`config.mk`:
```
export PLATFORM = ihp-sg13g2
export DESIGN_NAME = mux_n_reg_flat
export DESIGN_NICKNAME = d
export VERILOG_FILES = /design/src/rtl/mux_n_reg_pkg.sv /design/src/rtl/mux_n_reg_if.sv /design/src/rtl/mux_n_reg_sel_ctrl.sv /design/src/rtl/mux_n_reg.sv /design/src/flat_wrapper.sv
export SDC_FILE = /design/constraint.sdc
export NUM_CORES = 1
export LEC_CHECK = 0
export BUFFER_PORTS_ARGS = -buffer_cell sg13g2_buf_2
export CORE_AREA = 22 22 85 88
export CTS_CLUSTER_DIAMETER = 80
export DETAILED_ROUTE_END_ITERATION = 12
export DIE_AREA = 0 0 107 110
export PLACE_DENSITY_LB_ADDON = 0.05
export RECOVER_POWER = 50
export SLEW_MARGIN = 20
export SYNTH_ARGS = -nofsm -noshare
export SYNTH_HDL_FRONTEND = slang
export SYNTH_SLANG_ARGS = --single-unit
```
`constraint.sdc`:
```
create_clock -name sysclk -period 0.8 [get_ports sysclk]
set_input_delay 0.08 -clock sysclk [delete_from_list [all_inputs] [get_ports sysclk]]
set_output_delay 0.08 -clock sysclk [all_outputs]
set_load 0.05 [all_outputs]
```
`src/rtl/mux_n_reg_pkg.sv`:
```
// Shared definitions for mux_n_reg: select-width helper, scan wrap point,
// parity helper and the select-update action encoding.
package mux_n_reg_pkg;

    localparam int PAR_MAX_W = 256;

    typedef enum logic [1:0] {
        SEL_HOLD   = 2'd0,
        SEL_LOAD   = 2'd1,
        SEL_REJECT = 2'd2,
        SEL_SCAN   = 2'd3
    } sel_action_e;

    function automatic int sel_width(input int channels);
        return (channels < 2) ? 1 : $clog2(channels);
    endfunction

    // The scan wraps at the last real channel, not at the select field's maximum.
    function automatic int scan_last(input int channels);
        return channels - 1;
    endfunction

    function automatic logic even_parity(input logic [PAR_MAX_W-1:0] value);
        return ^value;
    endfunction

endpackage

```
`src/rtl/mux_n_reg_if.sv`:
```
// Channel bus for mux_n_reg; the mux_par signal exists only when
// MUX_N_REG_PARITY_EN is defined.
interface mux_n_reg_if #(
    parameter int WIDTH    = 1,
    parameter int CHANNELS = 4
);
    import mux_n_reg_pkg::*;

    localparam int SEL_W = sel_width(CHANNELS);

    logic [CHANNELS*WIDTH-1:0] mux_in;
    logic [SEL_W-1:0]          sel_in;
    logic                      sel_load;
    logic                      scan_mode;
    logic                      enable;
    logic [WIDTH-1:0]          mux_out;
    logic                      out_valid;
    logic [SEL_W-1:0]          cur_sel;
    logic                      sel_err;
`ifdef MUX_N_REG_PARITY_EN
    logic                      mux_par;

    modport master (
        output mux_in, sel_in, sel_load, scan_mode, enable,
        input  mux_out, out_valid, cur_sel, sel_err, mux_par
    );

    modport slave (
        input  mux_in, sel_in, sel_load, scan_mode, enable,
        output mux_out, out_valid, cur_sel, sel_err, mux_par
    );
`else
    modport master (
        output mux_in, sel_in, sel_load, scan_mode, enable,
        input  mux_out, out_valid, cur_sel, sel_err
    );

    modport slave (
        input  mux_in, sel_in, sel_load, scan_mode, enable,
        output mux_out, out_valid, cur_sel, sel_err
    );
`endif

endinterface

```
`src/rtl/mux_n_reg_sel_ctrl.sv`:
```
// Select register for mux_n_reg: load/scan priority, range check, sel_err pulse
// and a flag telling the output stage that the select changes at this edge.
module mux_n_reg_sel_ctrl
    import mux_n_reg_pkg::*;
#(
    parameter  int CHANNELS = 4,
    localparam int SEL_W    = sel_width(CHANNELS)
) (
    input  logic             sysclk,
    input  logic             sys_rst,
    input  logic [SEL_W-1:0] sel_in,
    input  logic             sel_load,
    input  logic             scan_mode,
    input  logic             enable,
    output logic [SEL_W-1:0] cur_sel,
    output logic             sel_err,
    output logic             sel_change
);

    localparam logic [SEL_W:0]   CHAN_LIMIT = (SEL_W+1)'(CHANNELS);
    localparam logic [SEL_W-1:0] LAST_SEL   = SEL_W'(scan_last(CHANNELS));

    sel_action_e      action;
    logic [SEL_W-1:0] next_sel;
    logic             in_range;

    assign in_range = {1'b0, sel_in} < CHAN_LIMIT;

    // A load, even a rejected one, blocks the scan advance for that edge.
    always_comb begin
        action   = SEL_HOLD;
        next_sel = cur_sel;
        if (sel_load) begin
            action = in_range ? SEL_LOAD : SEL_REJECT;
        end else if (scan_mode && enable) begin
            action = SEL_SCAN;
        end
        case (action)
            SEL_LOAD: next_sel = sel_in;
            SEL_SCAN: next_sel = (cur_sel == LAST_SEL) ? '0 : cur_sel + SEL_W'(1);
            default:  next_sel = cur_sel;
        endcase
    end

    assign sel_change = (next_sel != cur_sel);

    always_ff @(posedge sysclk) begin
        if (sys_rst) begin
            cur_sel <= '0;
            sel_err <= 1'b0;
        end else begin
            cur_sel <= next_sel;
            sel_err <= (action == SEL_REJECT);
        end
    end

endmodule

```
`src/rtl/mux_n_reg.sv`:
```
// Registered N-channel multiplexer with held/scanned select and settle-aware
// out_valid. Defining MUX_N_REG_PARITY_EN adds the registered mux_par output.
module mux_n_reg
    import mux_n_reg_pkg::*;
#(
    parameter int WIDTH    = 1,
    parameter int CHANNELS = 4
) (
    input  logic        sysclk,
    input  logic        sys_rst,
    mux_n_reg_if.slave  bus
);

    localparam int SEL_W    = sel_width(CHANNELS);
    localparam int SEL_SPAN = 1 << SEL_W;

    logic [WIDTH-1:0] chan [SEL_SPAN];
    logic [SEL_W-1:0] cur_sel;
    logic             sel_change;
    logic [WIDTH-1:0] mux_q;
    logic             valid_q;

    // Unused select codes read as zero so the channel table is fully populated.
    for (genvar c = 0; c < SEL_SPAN; c++) begin : g_chan
        if (c < CHANNELS) begin : g_real
            assign chan[c] = bus.mux_in[c*WIDTH +: WIDTH];
        end else begin : g_pad
            assign chan[c] = '0;
        end
    end

    mux_n_reg_sel_ctrl #(
        .CHANNELS (CHANNELS)
    ) u_sel_ctrl (
        .sysclk     (sysclk),
        .sys_rst    (sys_rst),
        .sel_in     (bus.sel_in),
        .sel_load   (bus.sel_load),
        .scan_mode  (bus.scan_mode),
        .enable     (bus.enable),
        .cur_sel    (cur_sel),
        .sel_err    (bus.sel_err),
        .sel_change (sel_change)
    );

    // The output samples with the pre-edge select; a select change means the
    // registered data no longer matches cur_sel for one cycle.
    always_ff @(posedge sysclk) begin
        if (sys_rst) begin
            mux_q   <= '0;
            valid_q <= 1'b0;
        end else begin
            if (bus.enable) begin
                mux_q <= chan[cur_sel];
            end
            valid_q <= bus.enable && !sel_change;
        end
    end

    assign bus.cur_sel   = cur_sel;
    assign bus.mux_out   = mux_q;
    assign bus.out_valid = valid_q;

`ifdef MUX_N_REG_PARITY_EN
    logic par_q;

    always_ff @(posedge sysclk) begin
        if (sys_rst) begin
            par_q <= 1'b0;
        end else if (bus.enable) begin
            par_q <= even_parity(PAR_MAX_W'(chan[cur_sel]));
        end
    end

    assign bus.mux_par = par_q;
`endif

endmodule

```
`src/flat_wrapper.sv`:
```
// flat-port wrapper written by rule: the top's interface ports become plain ports
module mux_n_reg_flat import mux_n_reg_pkg::*;
#(
    parameter int WIDTH    = 1,
    parameter int CHANNELS = 4
)
  (sysclk, sys_rst, bus_mux_in, bus_sel_in, bus_sel_load, bus_scan_mode, bus_enable, bus_mux_out, bus_out_valid, bus_cur_sel, bus_sel_err);
  mux_n_reg_if #(.WIDTH(WIDTH), .CHANNELS(CHANNELS)) bus_i ();
  input  logic sysclk;
  input  logic sys_rst;
  input wire logic [$bits(bus_i.mux_in)-1:0] bus_mux_in;
  input wire logic [$bits(bus_i.sel_in)-1:0] bus_sel_in;
  input wire logic [$bits(bus_i.sel_load)-1:0] bus_sel_load;
  input wire logic [$bits(bus_i.scan_mode)-1:0] bus_scan_mode;
  input wire logic [$bits(bus_i.enable)-1:0] bus_enable;
  output wire logic [$bits(bus_i.mux_out)-1:0] bus_mux_out;
  output wire logic [$bits(bus_i.out_valid)-1:0] bus_out_valid;
  output wire logic [$bits(bus_i.cur_sel)-1:0] bus_cur_sel;
  output wire logic [$bits(bus_i.sel_err)-1:0] bus_sel_err;
  assign bus_i.mux_in = bus_mux_in;
  assign bus_i.sel_in = bus_sel_in;
  assign bus_i.sel_load = bus_sel_load;
  assign bus_i.scan_mode = bus_scan_mode;
  assign bus_i.enable = bus_enable;
  assign bus_mux_out = bus_i.mux_out;
  assign bus_out_valid = bus_i.out_valid;
  assign bus_cur_sel = bus_i.cur_sel;
  assign bus_sel_err = bus_i.sel_err;
  mux_n_reg #(.WIDTH(WIDTH), .CHANNELS(CHANNELS)) u_core (.sysclk(sysclk), .sys_rst(sys_rst), .bus(bus_i));
endmodule
```
`ihp-sg13g2_excerpts/config.mk`:
```
# Excerpt of ihp-sg13g2/config.mk
# The design's config.mk overrides what is set with ?=.
export DONT_USE_CELLS += \
sg13g2_lgcp_1 \
sg13g2_sighold \
sg13g2_slgcp_1 \
sg13g2_dfrbp_2
export CORE_MARGIN ?= 17.5
export PLACE_DENSITY ?= 0.65
export MIN_ROUTING_LAYER    ?= Metal2
export MAX_ROUTING_LAYER    ?= Metal5
```
`ihp-sg13g2_excerpts/tech.lef`:
```
# Excerpt of ihp-sg13g2/lef/sg13g2_tech.lef
LAYER Metal1
  TYPE ROUTING ;
  DIRECTION HORIZONTAL ;
  PITCH 0.42 ;
  WIDTH 0.16 ;
END Metal1
LAYER Metal2
  TYPE ROUTING ;
  DIRECTION VERTICAL ;
  PITCH 0.48 ;
  WIDTH 0.20 ;
END Metal2
LAYER Metal3
  TYPE ROUTING ;
  DIRECTION HORIZONTAL ;
  PITCH 0.42 ;
  WIDTH 0.20 ;
END Metal3
LAYER Metal4
  TYPE ROUTING ;
  DIRECTION VERTICAL ;
  PITCH 0.48 ;
  WIDTH 0.20 ;
END Metal4
LAYER Metal5
  TYPE ROUTING ;
  DIRECTION HORIZONTAL ;
  PITCH 0.42 ;
  WIDTH 0.20 ;
END Metal5
# Excerpt of ihp-sg13g2/lef/sg13g2_stdcell.lef
SITE CoreSite
  CLASS CORE ;
  SIZE 0.48 BY 3.78 ;
END CoreSite
```
`ihp-sg13g2_excerpts/setRC.tcl`:
```
# Excerpt of ihp-sg13g2/setRC.tcl
# Resistance in kohm and capacitance in pF, per um of wire. Final timing uses extracted values instead.
set_layer_rc -layer Metal2 -resistance 2.53519E-03 -capacitance 1.69121E-04
set_layer_rc -layer Metal3 -resistance 1.54329E-03 -capacitance 1.82832E-04
set_layer_rc -layer Metal4 -resistance 6.31424E-04 -capacitance 1.66454E-04
set_layer_rc -layer Metal5 -resistance 6.84051E-04 -capacitance 8.57431E-05
set_wire_rc -signal -resistance 2.07259E-03 -capacitance 1.73072E-04
set_wire_rc -clock -resistance 2.48603E-03 -capacitance 1.44812E-04
```
`ihp-sg13g2_excerpts/cells.lib`:
```
/* Excerpt of the cell library that the flow read, with its values unchanged. Cells: for some kinds
   of gate, the type with the most total area after synthesis of the first run. Some cells of the
   worst setup path after layout of the first run are included. Delay tables are given for some arcs
   of that path. Everything else is left out. */
/* ihp-sg13g2/lib/sg13g2_stdcell_typ_1p20V_25C.lib */
library (sg13g2_stdcell_typ_1p20V_25C) {
  delay_model : table_lookup;
  capacitive_load_unit (1,pf);
  leakage_power_unit : "1pW";
  time_unit : "1ns";
  voltage_unit : "1V";
  nom_temperature : 25;
  nom_voltage : 1.2;
  operating_conditions (sg13g2_stdcell_typ_1p20V_25C) {
    process : 1;
    temperature : 25;
    voltage : 1.2;
  }
  lu_table_template (TIMING_DELAY_7x7ds1) {
    variable_1 : input_net_transition;
    variable_2 : total_output_net_capacitance;
  }
  cell (sg13g2_and4_1) {
    area : 14.5152;
    pin (X) {
      direction : "output";
      function : "(A*B*C*D)";
      timing () {
        related_pin : "D";
        timing_sense : positive_unate;
        timing_type : combinational;
        cell_rise (TIMING_DELAY_7x7ds1) {
          index_1 ("0.0186, 0.0966, 0.174, 0.3294, 0.6408, 1.263, 2.5074");
          index_2 ("0.001, 0.0234, 0.039, 0.0648, 0.108, 0.18, 0.3");
          values ( \
            "0.139669, 0.222515, 0.268042, 0.340424, 0.460277, 0.659686, 0.992166", \
            "0.167619, 0.250848, 0.296248, 0.368772, 0.488779, 0.688332, 1.02136", \
            "0.188147, 0.272422, 0.317811, 0.390374, 0.51056, 0.710065, 1.04319", \
            "0.219707, 0.306693, 0.352879, 0.425586, 0.545731, 0.74549, 1.07782", \
            "0.266848, 0.358678, 0.406037, 0.478739, 0.599117, 0.799065, 1.13135", \
            "0.328531, 0.433812, 0.482444, 0.556144, 0.67682, 0.876498, 1.209", \
            "0.406744, 0.535035, 0.590055, 0.667628, 0.790693, 0.991839, 1.32368" \
          );
        }
      }
    }
    pin (A) {
      direction : "input";
      capacitance : 0.00236977;
      rise_capacitance : 0.0023564;
      fall_capacitance : 0.00238314;
    }
    pin (B) {
      direction : "input";
      capacitance : 0.00249579;
      rise_capacitance : 0.00253026;
      fall_capacitance : 0.00246131;
    }
    pin (C) {
      direction : "input";
      capacitance : 0.00249119;
      rise_capacitance : 0.00253497;
      fall_capacitance : 0.00244741;
    }
    pin (D) {
      direction : "input";
      capacitance : 0.00249915;
      rise_capacitance : 0.00255237;
      fall_capacitance : 0.00244592;
    }
  }
  cell (sg13g2_dfrbpq_1) {
    area : 48.9888;
    cell_leakage_power : 510.516;
    pin (Q) {
      direction : "output";
      function : "IQ";
    }
    pin (CLK) {
      direction : "input";
      capacitance : 0.00276968;
      rise_capacitance : 0.00296935;
      fall_capacitance : 0.00253673;
    }
    pin (D) {
      direction : "input";
      capacitance : 0.00141962;
      rise_capacitance : 0.00140953;
      fall_capacitance : 0.00142972;
    }
    pin (RESET_B) {
      direction : "input";
      capacitance : 0.00508666;
      rise_capacitance : 0.00509659;
      fall_capacitance : 0.00507838;
    }
    ff (IQ,IQN) {
      clear : "RESET_B'";
      clocked_on : "CLK";
      next_state : "D";
    }
  }
  cell (sg13g2_mux4_1) {
    area : 38.1024;
    cell_leakage_power : 464.975;
    pin (X) {
      direction : "output";
      function : "(A0*(!S0*!S1))+(A1*(S0*!S1))+(A2*(!S0*S1))+(A3*(S0*S1))";
    }
    pin (A0) {
      direction : "input";
      capacitance : 0.0027824;
      rise_capacitance : 0.00282588;
      fall_capacitance : 0.00273892;
    }
    pin (A1) {
      direction : "input";
      capacitance : 0.00275974;
      rise_capacitance : 0.00280055;
      fall_capacitance : 0.00271894;
    }
    pin (A2) {
      direction : "input";
      capacitance : 0.00278105;
      rise_capacitance : 0.0028228;
      fall_capacitance : 0.0027393;
    }
    pin (A3) {
      direction : "input";
      capacitance : 0.00284281;
      rise_capacitance : 0.00288339;
      fall_capacitance : 0.00280222;
    }
    pin (S0) {
      direction : "input";
      capacitance : 0.00824878;
      rise_capacitance : 0.00983066;
      fall_capacitance : 0.0066669;
    }
    pin (S1) {
      direction : "input";
      capacitance : 0.00501805;
      rise_capacitance : 0.0050733;
      fall_capacitance : 0.0049628;
    }
  }
  cell (sg13g2_o21ai_1) {
    area : 9.072;
    pin (Y) {
      direction : "output";
      function : "!((A1+A2)*B1)";
      timing () {
        related_pin : "A1";
        timing_sense : negative_unate;
        timing_type : combinational;
        cell_rise (TIMING_DELAY_7x7ds1) {
          index_1 ("0.0186, 0.0966, 0.174, 0.3294, 0.6408, 1.263, 2.5074");
          index_2 ("0.001, 0.0234, 0.039, 0.0648, 0.108, 0.18, 0.3");
          values ( \
            "0.0668415, 0.223627, 0.330984, 0.508018, 0.804765, 1.29807, 2.12143", \
            "0.0953483, 0.256032, 0.363672, 0.540956, 0.837477, 1.33134, 2.15476", \
            "0.113884, 0.283765, 0.391799, 0.569293, 0.86581, 1.36012, 2.18272", \
            "0.14018, 0.334521, 0.447091, 0.626565, 0.923634, 1.41808, 2.24234", \
            "0.177062, 0.419033, 0.545726, 0.737104, 1.04045, 1.5361, 2.35958", \
            "0.230108, 0.545586, 0.69841, 0.92049, 1.25197, 1.76604, 2.59242", \
            "0.311662, 0.729801, 0.929623, 1.20332, 1.59581, 2.17108, 3.04503" \
          );
        }
      }
    }
    pin (A1) {
      direction : "input";
      capacitance : 0.00337155;
      rise_capacitance : 0.00346418;
      fall_capacitance : 0.00327892;
    }
    pin (A2) {
      direction : "input";
      capacitance : 0.0033406;
      rise_capacitance : 0.00352754;
      fall_capacitance : 0.00315366;
    }
    pin (B1) {
      direction : "input";
      capacitance : 0.00320963;
      rise_capacitance : 0.00329962;
      fall_capacitance : 0.00311964;
    }
  }
  cell (sg13g2_xor2_1) {
    area : 14.5152;
    cell_leakage_power : 184.817;
    pin (X) {
      direction : "output";
      function : "(A^B)";
    }
    pin (A) {
      direction : "input";
      capacitance : 0.00574527;
      rise_capacitance : 0.00581365;
      fall_capacitance : 0.00567688;
    }
    pin (B) {
      direction : "input";
      capacitance : 0.00513561;
      rise_capacitance : 0.00521677;
      fall_capacitance : 0.00505445;
    }
  }
}
```
Word-level counts from Yosys, hierarchy flattened
Index checks and enable logic that the tools add are counted.
{"block": "totals", "regBits": 5, "inputBits": 11, "wordCells": 22}
{"block": "op_classes", "n_addsub": 1, "magnitude_cmp": 1, "n_eq_ne": 5, "muxes": 7, "bitwise": 1, "reduce_logical": 3}
{"cell": "2-bit == test, second input constant", "count": 3}
{"cell": "2-bit 2-to-1 mux", "count": 3}
{"cell": "2-bit one-hot mux with 2 select lines", "count": 1}
{"cell": "3-bit >= comparator, second input constant", "count": 1}
{"cell": "2-bit NOT with 3-bit output", "count": 1}
{"cell": "2-bit by 1-bit adder with 2-bit output, second input constant", "count": 1}
{"cell": "1-bit binary-select mux with 2-bit select", "count": 1}
{"cell": "2-bit by 1-bit == test with 1-bit output, second input constant", "count": 1}
{"cell": "1-bit logical AND", "count": 2}
{"cell": "1-bit 2-to-1 mux", "count": 2}
{"cell": "2-bit inequality test", "count": 1}
{"cell": "1-bit logical NOT", "count": 1}

Logic depth before layout (Yosys ltp)
Gate-level depths: netlist of the first run.
{"block": "logic_depth", "depth_word": 8, "depth_mapped": 3, "depth_no_buf": 3}

Cells and area by module
Synthesis of the first run repeated with hierarchy kept, for this count alone.
{"block": "unflattened", "hier_cells": 28, "hier_area_um2": 442.7}
{"module": "mux_n_reg_sel_ctrl", "instances": 1, "cells_per_inst": 19, "area_per_inst_um2": 259.5, "seq_area_each_um2": 98.0}
{"module": "mux_n_reg", "instances": 1, "cells_per_inst": 9, "area_per_inst_um2": 183.3, "seq_area_each_um2": 98.0}

Least setup slack after synthesis of the first run
Ideal clock, no wire load.
{"block": "synth_path", "path_type": "register to register", "startpoint": "reg u_core.u_sel_ctrl.cur_sel[0]", "endpoint": "reg u_core.mux_q (netlist: u_core.bus.mux_out)", "setup_time_ns": 0.118, "t_arrival_ns": 0.762, "t_required_ns": 0.682, "setup_slack_ns": -0.080, "path_stages_with_launch": 4, "period_less_slack_ns": 0.880, "path_cell_list": "dfrbpq_1 > mux4_1 > a21oi_1 > nor2_1"}
{"block": "synth_between", "elab_chain_cells": 4}
{"item": "start, declared", "line": "mux_n_reg_sel_ctrl.sv:15", "rtl": "output logic [SEL_W-1:0] cur_sel,"}
{"item": "start signal, assigned", "line": "mux_n_reg_sel_ctrl.sv:52", "rtl": "cur_sel <= next_sel;"}
{"item": "2-bit NOT with 3-bit output (implied by the code)", "line": "mux_n_reg.sv:54", "rtl": "mux_q <= chan[cur_sel];"}
{"item": "1-bit binary-select mux with 2-bit select", "line": "mux_n_reg.sv:54"}
{"item": "1-bit 2-to-1 mux (implied by the code) (2 in series)", "line": "mux_n_reg.sv:54"}
{"item": "end signal, assigned", "line": "mux_n_reg.sv:54"}
{"item": "end, declared", "line": "mux_n_reg.sv:20", "rtl": "logic [WIDTH-1:0] mux_q;"}
Every way passes these cells. The select of a mux whose other input is x is not followed.
A chain may end at the register's enable or synchronous reset.

Final worst setup path of the first run
{"block": "layout_path", "startpoint": "reg u_core.u_sel_ctrl.cur_sel[1]", "endpoint": "reg u_core.valid_q (netlist: u_core.bus.out_valid)"}
{"block": "layout_between", "elab_chain_cells": 6, "word_cells_on_any_way": 7, "cone_classes": "add/sub (1); eq/ne (2); mux (2); reduce/logical (2)"}
{"item": "2-bit by 1-bit adder with 2-bit output or 2-bit == test (tied branches)", "line": "mux_n_reg_sel_ctrl.sv:40", "rtl": "SEL_SCAN: next_sel = (cur_sel == LAST_SEL) ? '0 : cur_sel + SEL_W'(1);"}
{"item": "2-bit 2-to-1 mux", "line": "mux_n_reg_sel_ctrl.sv:40"}
{"item": "2-bit one-hot mux with 2 select lines", "line": "mux_n_reg_sel_ctrl.sv:38", "rtl": "case (action)"}
{"item": "2-bit inequality test (*)", "line": "mux_n_reg_sel_ctrl.sv:45", "rtl": "assign sel_change = (next_sel != cur_sel);"}
{"item": "1-bit logical NOT (*)", "line": "mux_n_reg.sv:56", "rtl": "valid_q <= bus.enable && !sel_change;"}
{"item": "1-bit logical AND (*)", "line": "mux_n_reg.sv:56"}
{"item": "end signal, assigned", "line": "mux_n_reg.sv:56"}
{"item": "end, declared", "line": "mux_n_reg.sv:21", "rtl": "logic valid_q;"}
Mark *: on every way between the ends. The rest lies on a longest branch, timed or not.

Cells and area after synthesis of the first run, for the excerpt's cell types
{"cell_type": "dfrbpq_1", "count": 4, "area_um2": 196.0}
{"cell_type": "xor2_1", "count": 4, "area_um2": 58.1}
{"cell_type": "mux4_1", "count": 1, "area_um2": 38.1}
{"cell_type": "o21ai_1", "count": 3, "area_um2": 27.2}
{"cell_type": "and4_1", "count": 1, "area_um2": 14.5}
{"cell_type": "other types (9)", "count": 13, "area_um2": 99.8}
{"cell_type": "all cells", "count": 26, "area_um2": 433.6}

Slew, load and delay along the final worst setup path of the first run
Loads are pin plus wire capacitance. Wire resistance can move a delay away from a plain table lookup.
{"block": "layout_launch", "path_type": "register to register", "launch_clock_arrival_ns": 0.1395}
{"cell_type": "dfrbpq_2", "arc": "CLK to Q", "edges": "rise to fall", "wire_delay_in_ns": 0.0000, "in_slew_ns": 0.0317, "fanout": 4, "load_pF": 0.0249, "arc_delay_ns": 0.2054}
{"cell_type": "xor2_1", "arc": "A to X", "edges": "fall to fall", "wire_delay_in_ns": 0.0004, "in_slew_ns": 0.0507, "fanout": 1, "load_pF": 0.0057, "arc_delay_ns": 0.1126}
{"cell_type": "o21ai_1", "arc": "A1 to Y", "edges": "fall to rise", "wire_delay_in_ns": 0.0001, "in_slew_ns": 0.0560, "fanout": 1, "load_pF": 0.0036, "arc_delay_ns": 0.0989}
{"cell_type": "and4_1", "arc": "D to X", "edges": "rise to rise", "wire_delay_in_ns": 0.0000, "in_slew_ns": 0.0751, "fanout": 1, "load_pF": 0.0024, "arc_delay_ns": 0.1651}
{"block": "layout_capture", "t_arrival_ns": 0.7220, "t_required_ns": 0.8219, "setup_slack_ns": 0.0998}

==> qor.yml, run 1 <==
status:
  status: "finished, final reports clean"
clocking:
  cts_sinks: 4
  cts-root-buf: "buf_2"
  clock_latency_ps: 140
  post_cts_resized: 0
  cts_buffer_depth: 2
  cts_htree_levels: 1
  cts_inserted_buffers: 3
  clkTransAtPathRegs_ps: 30
  tritoncts: "done"
  cts_hold_buf: 0
  cts_setup_buffers: 0
floorplan:
  io_pins: 16
  die_width_um: 107
  nWellTaps: 0
  num_rows: 17
  initial_core_util_pct: 10.7
  die_h_um: 110
  core_um2: 4040
  dieArea_um2: 11800
hold_path:
  hold_depth: 2
  hp-class: "in2reg"
  min_from: "sys_rst"
  whs_endpoint: "u_core.bus.mux_out"
setup_path:
  critPathMaxStageDelay_ps: 210
  crit_path_cell_trace: "xor2_1, o21ai_1, and4_1"
  required_ps: 820
  cp-start-kind: "flop"
  worstReg2RegEnd: "u_core.bus.out_valid"
  crit_fanout: 4
  cp.arrival_ps: 720
  worstReg2RegStart: "u_core.u_sel_ctrl.cur_sel[1]"
  crit_type: "reg2reg"
  end_kind: "flop"
  crit_slowest_cell: "dfrbpq_2"
  rr_worst_depth: 3
  rrSetupSlack_ps: 100
power_and_ir_drop:
  p_int_w: 0.000403
  peakVddDrop_uv: 1650
  leakage_nw: 213
  clkPwrFrac_pct: 24.5
  swShare_pct: 22.6
  comb_power_share_pct: 18.2
  seqPwrFrac_pct: 57.3
  power.density_nw_per_um2: 868
  p_sw_w: 0.000118
logic_synthesis:
  ys_types: 14
  yosysWarnings: 1
  synthFlopType: "dfrbpq_1"
  ys_seq_elements: 4
  avgSynthCellArea_um2: 16.7
  seq_area_frac_synth_pct: 45.2
  synth.cell_area_um2: 434
  synthCells: 26
detailed_routing:
  drc: 0
  drt_iter0_markers: 4
  drt_first_pass_iters: 2
  num_vias: 208
  routed_wire_length_per_instance_um: 25.5
  wl_mm: 1.15
  drtAntennaViolNets: 0
  viasPerCell: 4.62
layout:
  final_common_cell: "buf_2"
  antenna_cells: 0
  nNetsFinal: 58
  utilization_pct: 14.9
  drive_gt1_share_pct: 35.6
  layout_common_cells: "buf_2 (14), xor2_1 (4), tiehi (4)"
  n_fill_cell: 319
  syn_to_final_growth_pct: 38.5
timing:
  hold_viol_final: 0
  fin_skew_ps: 1.06
  slew_headroom_pct: 91.1
  tns_ps: 0
  finalCritPeriodShare_pct: 87.5
  worst-slew-pin-transition_ps: 224
  period_minus_slack_ps: 700
  slew_violations: 0
  max_freq_mhz: 1430
  rsz0062_at_grt: "no"
  drv_fanout: 0
  finalSetupViolCount: 0
placement:
  io_buffer_count: 14
  hpwl_mm: 1.03
  place_congestion: 0.455
global_route:
  grt_pass1_vias: 217
  grt_overflow: 0
  grtUsageTotal_pct: 1.52
  grt_pass1_wl_mm: 1.63
  grt_max_degree: 6
  antenna_found_initial: 0
flow_run:
  cap_violations: 0
cell families (layout without fill, tap and decap cells):
family,Yosys count,in the layout,share of synthesized area [%]
XOR/XNOR,4,4,13.4
AND/OR/NAND/NOR,6,6,12.6
buffers and inverters,3,19,4.18
other,2,5,3.35
AO/OA/AOI/OAI,6,6,12.6
multiplexers,1,1,8.79
flip-flops,4,4,45.2
power by group through the flow:
stage                     Sequential, W  Clock (W)  Combinational (W)
final                          0.000299   0.000128          0.0000949
after global routing           0.000300   0.000151           0.000102
after CTS                      0.000299   0.000133          0.0000983
after detailed placement       0.000301          0          0.0000980
after global placement         0.000302          0          0.0000995
after floorplan                0.000323          0          0.0000403
metrics by stage:
stage | power [W] | worst slack [ps] | std cells | area [um^2] | hold WS (ps)
finish | 0.000521 | 99.8 | 45 | 601 | 59.8
global route | 0.000553 | 62.7 | 45 | 601 | 47.6
global placement | 0.000401 | 104 | 42 | 579 | 207
detailed placement | 0.000399 | 114 | 42 | 579 | 209
CTS | 0.000530 | 102 | 45 | 606 | 60.2
floorplan | 0.000363 | 43.9 | 29 | 459 | 136
flip-flops by register name, summed over array words and instances, names as in the netlist:
| name | cells |
|---|---|
| u_core.bus.mux_out | 1 |
| u_core.bus.out_valid | 1 |
| u_core.u_sel_ctrl.cur_sel | 2 |
layout make-up:
| class | count | area, um^2 | share of cell area, % |
|---|---|---|---|
| tie cells | 5 | 36.3 | 6.04 |
| clock buffers | 3 | 27.2 | 4.53 |
| flip-flops and latches | 4 | 200 | 33.2 |
| inverters | 2 | 10.9 | 1.81 |
| repair buffers | 14 | 122 | 20.2 |
| multi-input cells | 17 | 205 | 34.1 |
cells in the mapped netlist (all sizes together), types with 2 or more instances:
master	count	area [um^2]
o21ai	3	27.2
nand2	2	14.5
xor2	4	58.1
a21oi	3	27.2
dfrbpq	4	196
inv	2	10.9
layer usage:
metal   GRT usage, %  wire length, um  vias to the layer above  share of wire (%)
Metal2          4.13              669                       85                 58
Metal1             -                -                      123                  -
Metal5             0                0                        -                  0
Metal4             0                0                        0                  0
Metal3          2.17              478                        0                 42
critical path: cells and delay by family (launching register included):
kind	cells	cell delay (ps)
AO/OA/AOI/OAI	1	100
XOR/XNOR	1	110
flip-flops	1	210
AND/OR/NAND/NOR	1	170
worst max path at each step:
stage | start | end | slack (ps) | cells past startpoint
final | u_core.u_sel_ctrl.cur_sel[1] | u_core.bus.out_valid | 100 | 3
after global routing | u_core.u_sel_ctrl.cur_sel[0] | u_core.bus.mux_out | 60 | 3
after CTS | u_core.u_sel_ctrl.cur_sel[1] | u_core.bus.out_valid | 100 | 3
after detailed placement | u_core.u_sel_ctrl.cur_sel[0] | u_core.bus.mux_out | 110 | 3
after global placement | u_core.u_sel_ctrl.cur_sel[0] | u_core.bus.mux_out | 100 | 3
after floorplan | u_core.u_sel_ctrl.cur_sel[0] | u_core.bus.mux_out | 40 | 3
Note: power is estimated with default switching activity, not from simulation.
==> run 2, diff against run 1 <==
CORE_AREA = 18 18 81 84   (was 22 22 85 88)
DIE_AREA = 0 0 99 102   (was 0 0 107 110)
==> qor.yml, run 2 (same netlist as run 1, synthesis figures left out) <==
timing:
  layout_setup_ws_ps: 108  # +8.43 ps
  fin_skew_ps: 3.55  # +2.49 ps
  finalCritPeriodShare_pct: 86.5  # -1.1 points
  drv_fanout: 0  # unchanged
  slew_headroom_pct: 91.1  # about the same
  finalSetupViolCount: 0  # unchanged
  max_freq_mhz: 1450  # +1.2%
  slew_violations: 0  # unchanged
  period_minus_slack_ps: 692  # -8.43 ps
  tns_ps: 0  # unchanged
  rsz0062_at_grt: "no"
  hold_viol_final: 0  # unchanged
  worst-slew-pin-transition_ps: 222  # -1.83 ps
layout:
  syn_to_final_growth_pct: 40.2
  final_common_cell: "buf_2"
  drive_gt1_share_pct: 34.8  # -0.77 points
  layout_common_cells: "buf_2 (14), xor2_1 (4), buf_1 (4), tiehi (4)"
  regMostFlops: "u_core.u_sel_ctrl.cur_sel"
  fin_cells: 46  # +2.2%
  multiInputGateArea_um2: 205  # unchanged
  nNetsFinal: 58  # unchanged
  regArea_um2: 200  # unchanged
  largest_reg_flops: 2  # unchanged
  antenna_cells: 0  # unchanged
  postLayoutCellArea_um2: 608  # +1.2%
  n_fill_cell: 311  # -2.5%
clocking:
  cts_sinks: 4  # unchanged
  cts_setup_buffers: 0  # unchanged
  cts_buffer_depth: 2  # unchanged
  cts-root-buf: "buf_2"
  post_cts_resized: 0  # unchanged
  clkTransAtPathRegs_ps: 40  # about the same
  cts_hold_buf: 0  # unchanged
  tritoncts: "done"
  cts_htree_levels: 1  # unchanged
  clock_latency_ps: 140  # about the same
  cts_inserted_buffers: 3  # unchanged
detailed_routing:
  num_vias: 193  # -7.2%
  routed_wire_length_per_instance_um: 23.3  # -8.8%
  drt_first_pass_iters: 2  # unchanged
  wl_mm: 1.07  # -6.8%
  viasPerCell: 4.20  # -9.2%
  drc: 0  # unchanged
  route.metal3.wl_um: 335  # -30%
  metal4_length_um: 0  # unchanged
  drt_iter0_markers: 13  # +9
  metal2Wirelength_um: 734  # +9.7%
  drtAntennaViolNets: 0  # unchanged
global_route:
  antenna_found_initial: 0  # unchanged
  grtUsageTotal_pct: 1.77  # +0.25 points
  grt_pass1_wl_mm: 1.62  # -0.43%
  grt_max_degree: 6  # unchanged
  grt_overflow: 0  # unchanged
  grt_pass1_vias: 224  # +3.2%
placement:
  dpl.cell_count: 42  # unchanged
  io_buffer_count: 14  # unchanged
  postPlaceCellArea_um2: 579  # unchanged
  dpl_worst_slack_ps: 115  # +0.843 ps
  hpwl_um: 952  # -7.4%
  place_congestion: 0.436  # -4.3%
floorplan:
  initial_core_util_pct: 10.8  # +0.083 points
  die_width_um: 99  # -7.5%
  dieArea_um2: 10100  # -14%
  core_um2: 4010  # -0.76%
  die_h_um: 102  # -7.3%
  num_rows: 17  # unchanged
  io_pins: 16  # unchanged
  nWellTaps: 0  # unchanged
power_and_ir_drop:
  power.density_nw_per_um2: 885  # +1.9%
  comb_power_share_pct: 17.6  # -0.6 points
  clkPwrFrac_pct: 27.0  # +2.5 points
  p_int_w: 0.000417  # +3.4%
  leakage_nw: 212  # -0.69%
  p_sw_w: 0.000121  # +2.2%
  peakVddDrop_uv: 2380  # +44%
  swShare_pct: 22.4  # -0.20 points
  total_power_w: 0.000538  # +3.2%
  seqPwrFrac_pct: 55.4  # -1.9 points
setup_path:
  crit_type: "reg2reg"
  crit_buf_inv: 0  # unchanged
  worstReg2RegEnd: "u_core.bus.out_valid"
  end_kind: "flop"
  cpLargestDelayFamily: "flip-flops"
  cp.arrival_ps: 720  # about the same
  rrSetupSlack_ps: 110  # about the same
  cp-start-kind: "flop"
  rr_worst_depth: 3  # unchanged
  crit_slowest_cell: "dfrbpq_2"
  critPathMaxStageDelay_ps: 210  # about the same
  worstReg2RegStart: "u_core.u_sel_ctrl.cur_sel[0]"
  crit_path_cell_trace: "xor2_1, o21ai_1, and4_1"
  crit_fanout: 5  # +1
  required_ps: 820  # about the same
hold_path:
  whs_endpoint: "u_core.bus.mux_out"
  hold_depth: 2  # unchanged
  min_from: "sys_rst"
  hp-class: "in2reg"
status:
  status: "finished, final reports clean"
flow_run:
  cap_violations: 0  # unchanged
[run 2: cell types whose count changed in the layout (fill, tap and decap cells not counted)]
cell   before  now
buf_1       3    4
[run 2: worst max-delay path by stage]
stage	cells after the start	slack, ps	from	end
2_1_floorplan	3	40	u_core.u_sel_ctrl.cur_sel[0]	u_core.bus.mux_out
3_3_place_gp	3	100	u_core.u_sel_ctrl.cur_sel[0]	u_core.bus.mux_out
3_5_place_dp	3	110	u_core.u_sel_ctrl.cur_sel[0]	u_core.bus.mux_out
4_1_cts	3	110	u_core.u_sel_ctrl.cur_sel[0]	u_core.bus.out_valid
5_1_grt	3	30	u_core.u_sel_ctrl.cur_sel[0]	u_core.bus.out_valid
6_report	3	110	u_core.u_sel_ctrl.cur_sel[0]	u_core.bus.out_valid
[run 2: power groups by stage]
stage	registers, W	clock network (W)	logic [W]
floorplan	0.000323	0	0.0000403
global placement	0.000302	0	0.0000993
detailed placement	0.000301	0	0.0000979
CTS	0.000299	0.000154	0.0000982
global route	0.000300	0.000170	0.000104
finish	0.000298	0.000145	0.0000948
[run 2: layer usage]
layer / vias to the layer above / global-route usage, % / share of wire [%]
Metal1: 124 / - / -
Metal4: 0 / 0 / 0
Metal5: - / 0 / 0
Metal3: 0 / 2.53 / 31
Metal2: 69 / 4.80 / 69
[run 2: layout make-up]
cell class | count | share of cell area [%]
Timing Repair Buffer | 14 | 20.0
Inverter | 2 | 1.79
Multi-Input combinational cell | 17 | 33.7
Clock buffer | 4 | 5.67
Tie cell | 5 | 5.97
Sequential cell | 4 | 32.8
[run 2: per-stage QoR]
stage	util (%)	hold WS, ps
after global placement	14.4	208
after detailed placement	14.4	210
after global routing	15.2	46.6
after CTS	15.3	53.2
final	15.2	60.3
after floorplan	-	136
==> run 3, diff against run 2 <==
==> constraint.sdc (replaced) <==
create_clock -name sysclk -period 0.8 [get_ports sysclk]
set_input_delay 0.08 -clock sysclk [delete_from_list [all_inputs] [get_ports sysclk]]
set_output_delay 0.08 -clock sysclk [all_outputs]
set_load 0.01 [all_outputs]
==> qor.yml, run 3 (same netlist as run 1, synthesis figures left out) <==
placement:
  place_congestion: 0.436  # unchanged
  io_buffer_count: 14  # unchanged
layout:
  drive_gt1_share_pct: 30.4  # -4.3 points
  layout_common_cells: "buf_2 (14), xor2_1 (4), buf_1 (4), dfrbpq_1 (4), tiehi (4)"
  largest_reg_flops: 2  # unchanged
  antenna_cells: 0  # unchanged
  nNetsFinal: 59  # +1.7%
  final_common_cell: "buf_2"
  regMostFlops: "u_core.u_sel_ctrl.cur_sel"
  syn_to_final_growth_pct: 39.3
  n_fill_cell: 307  # -1.3%
clocking:
  cts_htree_levels: 1  # unchanged
  tritoncts: "done"
  cts-root-buf: "buf_2"
  clock_latency_ps: 140  # about the same
  cts_buffer_depth: 2  # unchanged
  clkTransAtPathRegs_ps: 30  # about the same
  cts_sinks: 4  # unchanged
  cts_hold_buf: 0  # unchanged
  post_cts_resized: 0  # unchanged
  cts_setup_buffers: 0  # unchanged
  cts_inserted_buffers: 3  # unchanged
setup_path:
  cp-start-kind: "flop"
  worstReg2RegStart: "u_core.u_sel_ctrl.cur_sel[0]"
  end_kind: "flop"
  required_ps: 820  # about the same
  crit_end: "u_core.bus.out_valid"
  crit_path_start: "u_core.u_sel_ctrl.cur_sel[0]"
  rr_worst_depth: 3  # unchanged
  critPathMaxStageDelay_ps: 250  # +40 ps
  worstReg2RegEnd: "u_core.bus.out_valid"
  crit_path_cell_trace: "xor2_1, o21ai_1, and4_1"
  cp.arrival_ps: 760  # +40 ps
  worst-path-stages: 3  # unchanged
  cpLargestDelayFamily: "flip-flops"
  crit_fanout: 5  # unchanged
  crit_type: "reg2reg"
  crit_buf_inv: 0  # unchanged
  crit_slowest_cell: "dfrbpq_1"
  rrSetupSlack_ps: 60  # -50 ps
timing:
  period_minus_slack_ps: 739  # +46.9 ps
  finalCritPeriodShare_pct: 92.3  # +5.9 points
  max_freq_mhz: 1350  # -6.3%
  slew_violations: 0  # unchanged
  fin_skew_ps: 3.14  # -0.406 ps
  worst-slew-pin-transition_ps: 133  # -89.7 ps
  drv_fanout: 0  # unchanged
  slew_headroom_pct: 94.7  # +3.6 points
  tns_ps: 0  # unchanged
  fin_hold_ws_ps: 67.8  # +7.55 ps
  rsz0062_at_grt: "no"
  hold_viol_final: 0  # unchanged
  finalSetupViolCount: 0  # unchanged
floorplan:
  core_um2: 4010  # unchanged
  initial_core_util_pct: 10.8  # unchanged
  die_h_um: 102  # unchanged
  io_pins: 16  # unchanged
  dieArea_um2: 10100  # unchanged
  nWellTaps: 0  # unchanged
  num_rows: 17  # unchanged
  die_width_um: 99  # unchanged
power_and_ir_drop:
  power.density_nw_per_um2: 819  # -7.5%
  leakage_nw: 213  # +0.68%
  peakVddDrop_uv: 2110  # -11%
detailed_routing:
  drtAntennaViolNets: 0  # unchanged
  num_vias: 217  # +12%
  viasPerCell: 4.72  # +12%
  routed_wire_length_per_instance_um: 25.4  # +9.3%
  drt_first_pass_iters: 4  # +2
  wl_mm: 1.17  # +9.3%
  drc: 0  # unchanged
  drt_iter0_markers: 21  # +8
flow_run:
  cap_violations: 0  # unchanged
global_route:
  antenna_found_initial: 0  # unchanged
  grt_pass1_wl_mm: 1.70  # +4.9%
  grt_pass1_vias: 260  # +16%
  grt_max_degree: 6  # unchanged
  grtUsageTotal_pct: 1.81  # +0.042 points
  grt_overflow: 0  # unchanged
hold_path:
  hp-class: "in2reg"
  hold_depth: 2  # unchanged
status:
  status: "finished, final reports clean"
==> run 3: how the worst min path moves through the flow <==
stage,from,to,slack (ps)
floorplan,sys_rst,u_core.bus.mux_out,140
global placement,sys_rst,u_core.bus.mux_out,210
detailed placement,sys_rst,u_core.bus.mux_out,210
CTS,sys_rst,u_core.bus.mux_out,60
global route,sys_rst,u_core.bus.mux_out,60
finish,sys_rst,u_core.bus.mux_out,70
==> run 3: cell type report <==
class                   count  area (um^2)  area share (%)
multi-input cells          17          205            33.9
flip-flops and latches      4          196            32.4
repair buffers             15          129            21.3
tie cells                   5         36.3            6.01
clock buffers               3         27.2            4.50
inverters                   2         10.9            1.80
==> run 3: report_power, final <==
group          switching (W)  internal (W)
Sequential        0.00000807      0.000287
Clock              0.0000502     0.0000731
Combinational      0.0000348     0.0000414
==> run 3: worst register-to-register path: stages, from the launching register on <==
cell and delay, ps:
dfrbpq_1 250, xor2_1 110, o21ai_1 100, and4_1 170
==> run 3: routing by layer <==
| metal | wire length (um) | vias to the layer above | track usage, % | part of all wire (%) |
|---|---|---|---|---|
| Metal5 | 0 | - | 0 | 0 |
| Metal1 | - | 126 | - | - |
| Metal2 | 769 | 89 | 4.75 | 66 |
| Metal3 | 383 | 2 | 2.71 | 33 |
| Metal4 | 17 | 0 | 0 | 1.5 |
==> run 3: per-stage QoR <==
stage / utilization (%) / cell area [um^2] / setup WS (ps) / instances / power, W
finish: 15.1 / 604 / 61.4 / 46 / 0.000495
global route: 15.1 / 604 / 6.42 / 46 / 0.000526
CTS: 15.2 / 610 / 53.4 / 46 / 0.000506
detailed placement: 14.5 / 582 / 60.0 / 43 / 0.000377
global placement: 14.5 / 582 / 74.0 / 43 / 0.000377
floorplan: - / 455 / 73.5 / 29 / 0.000337
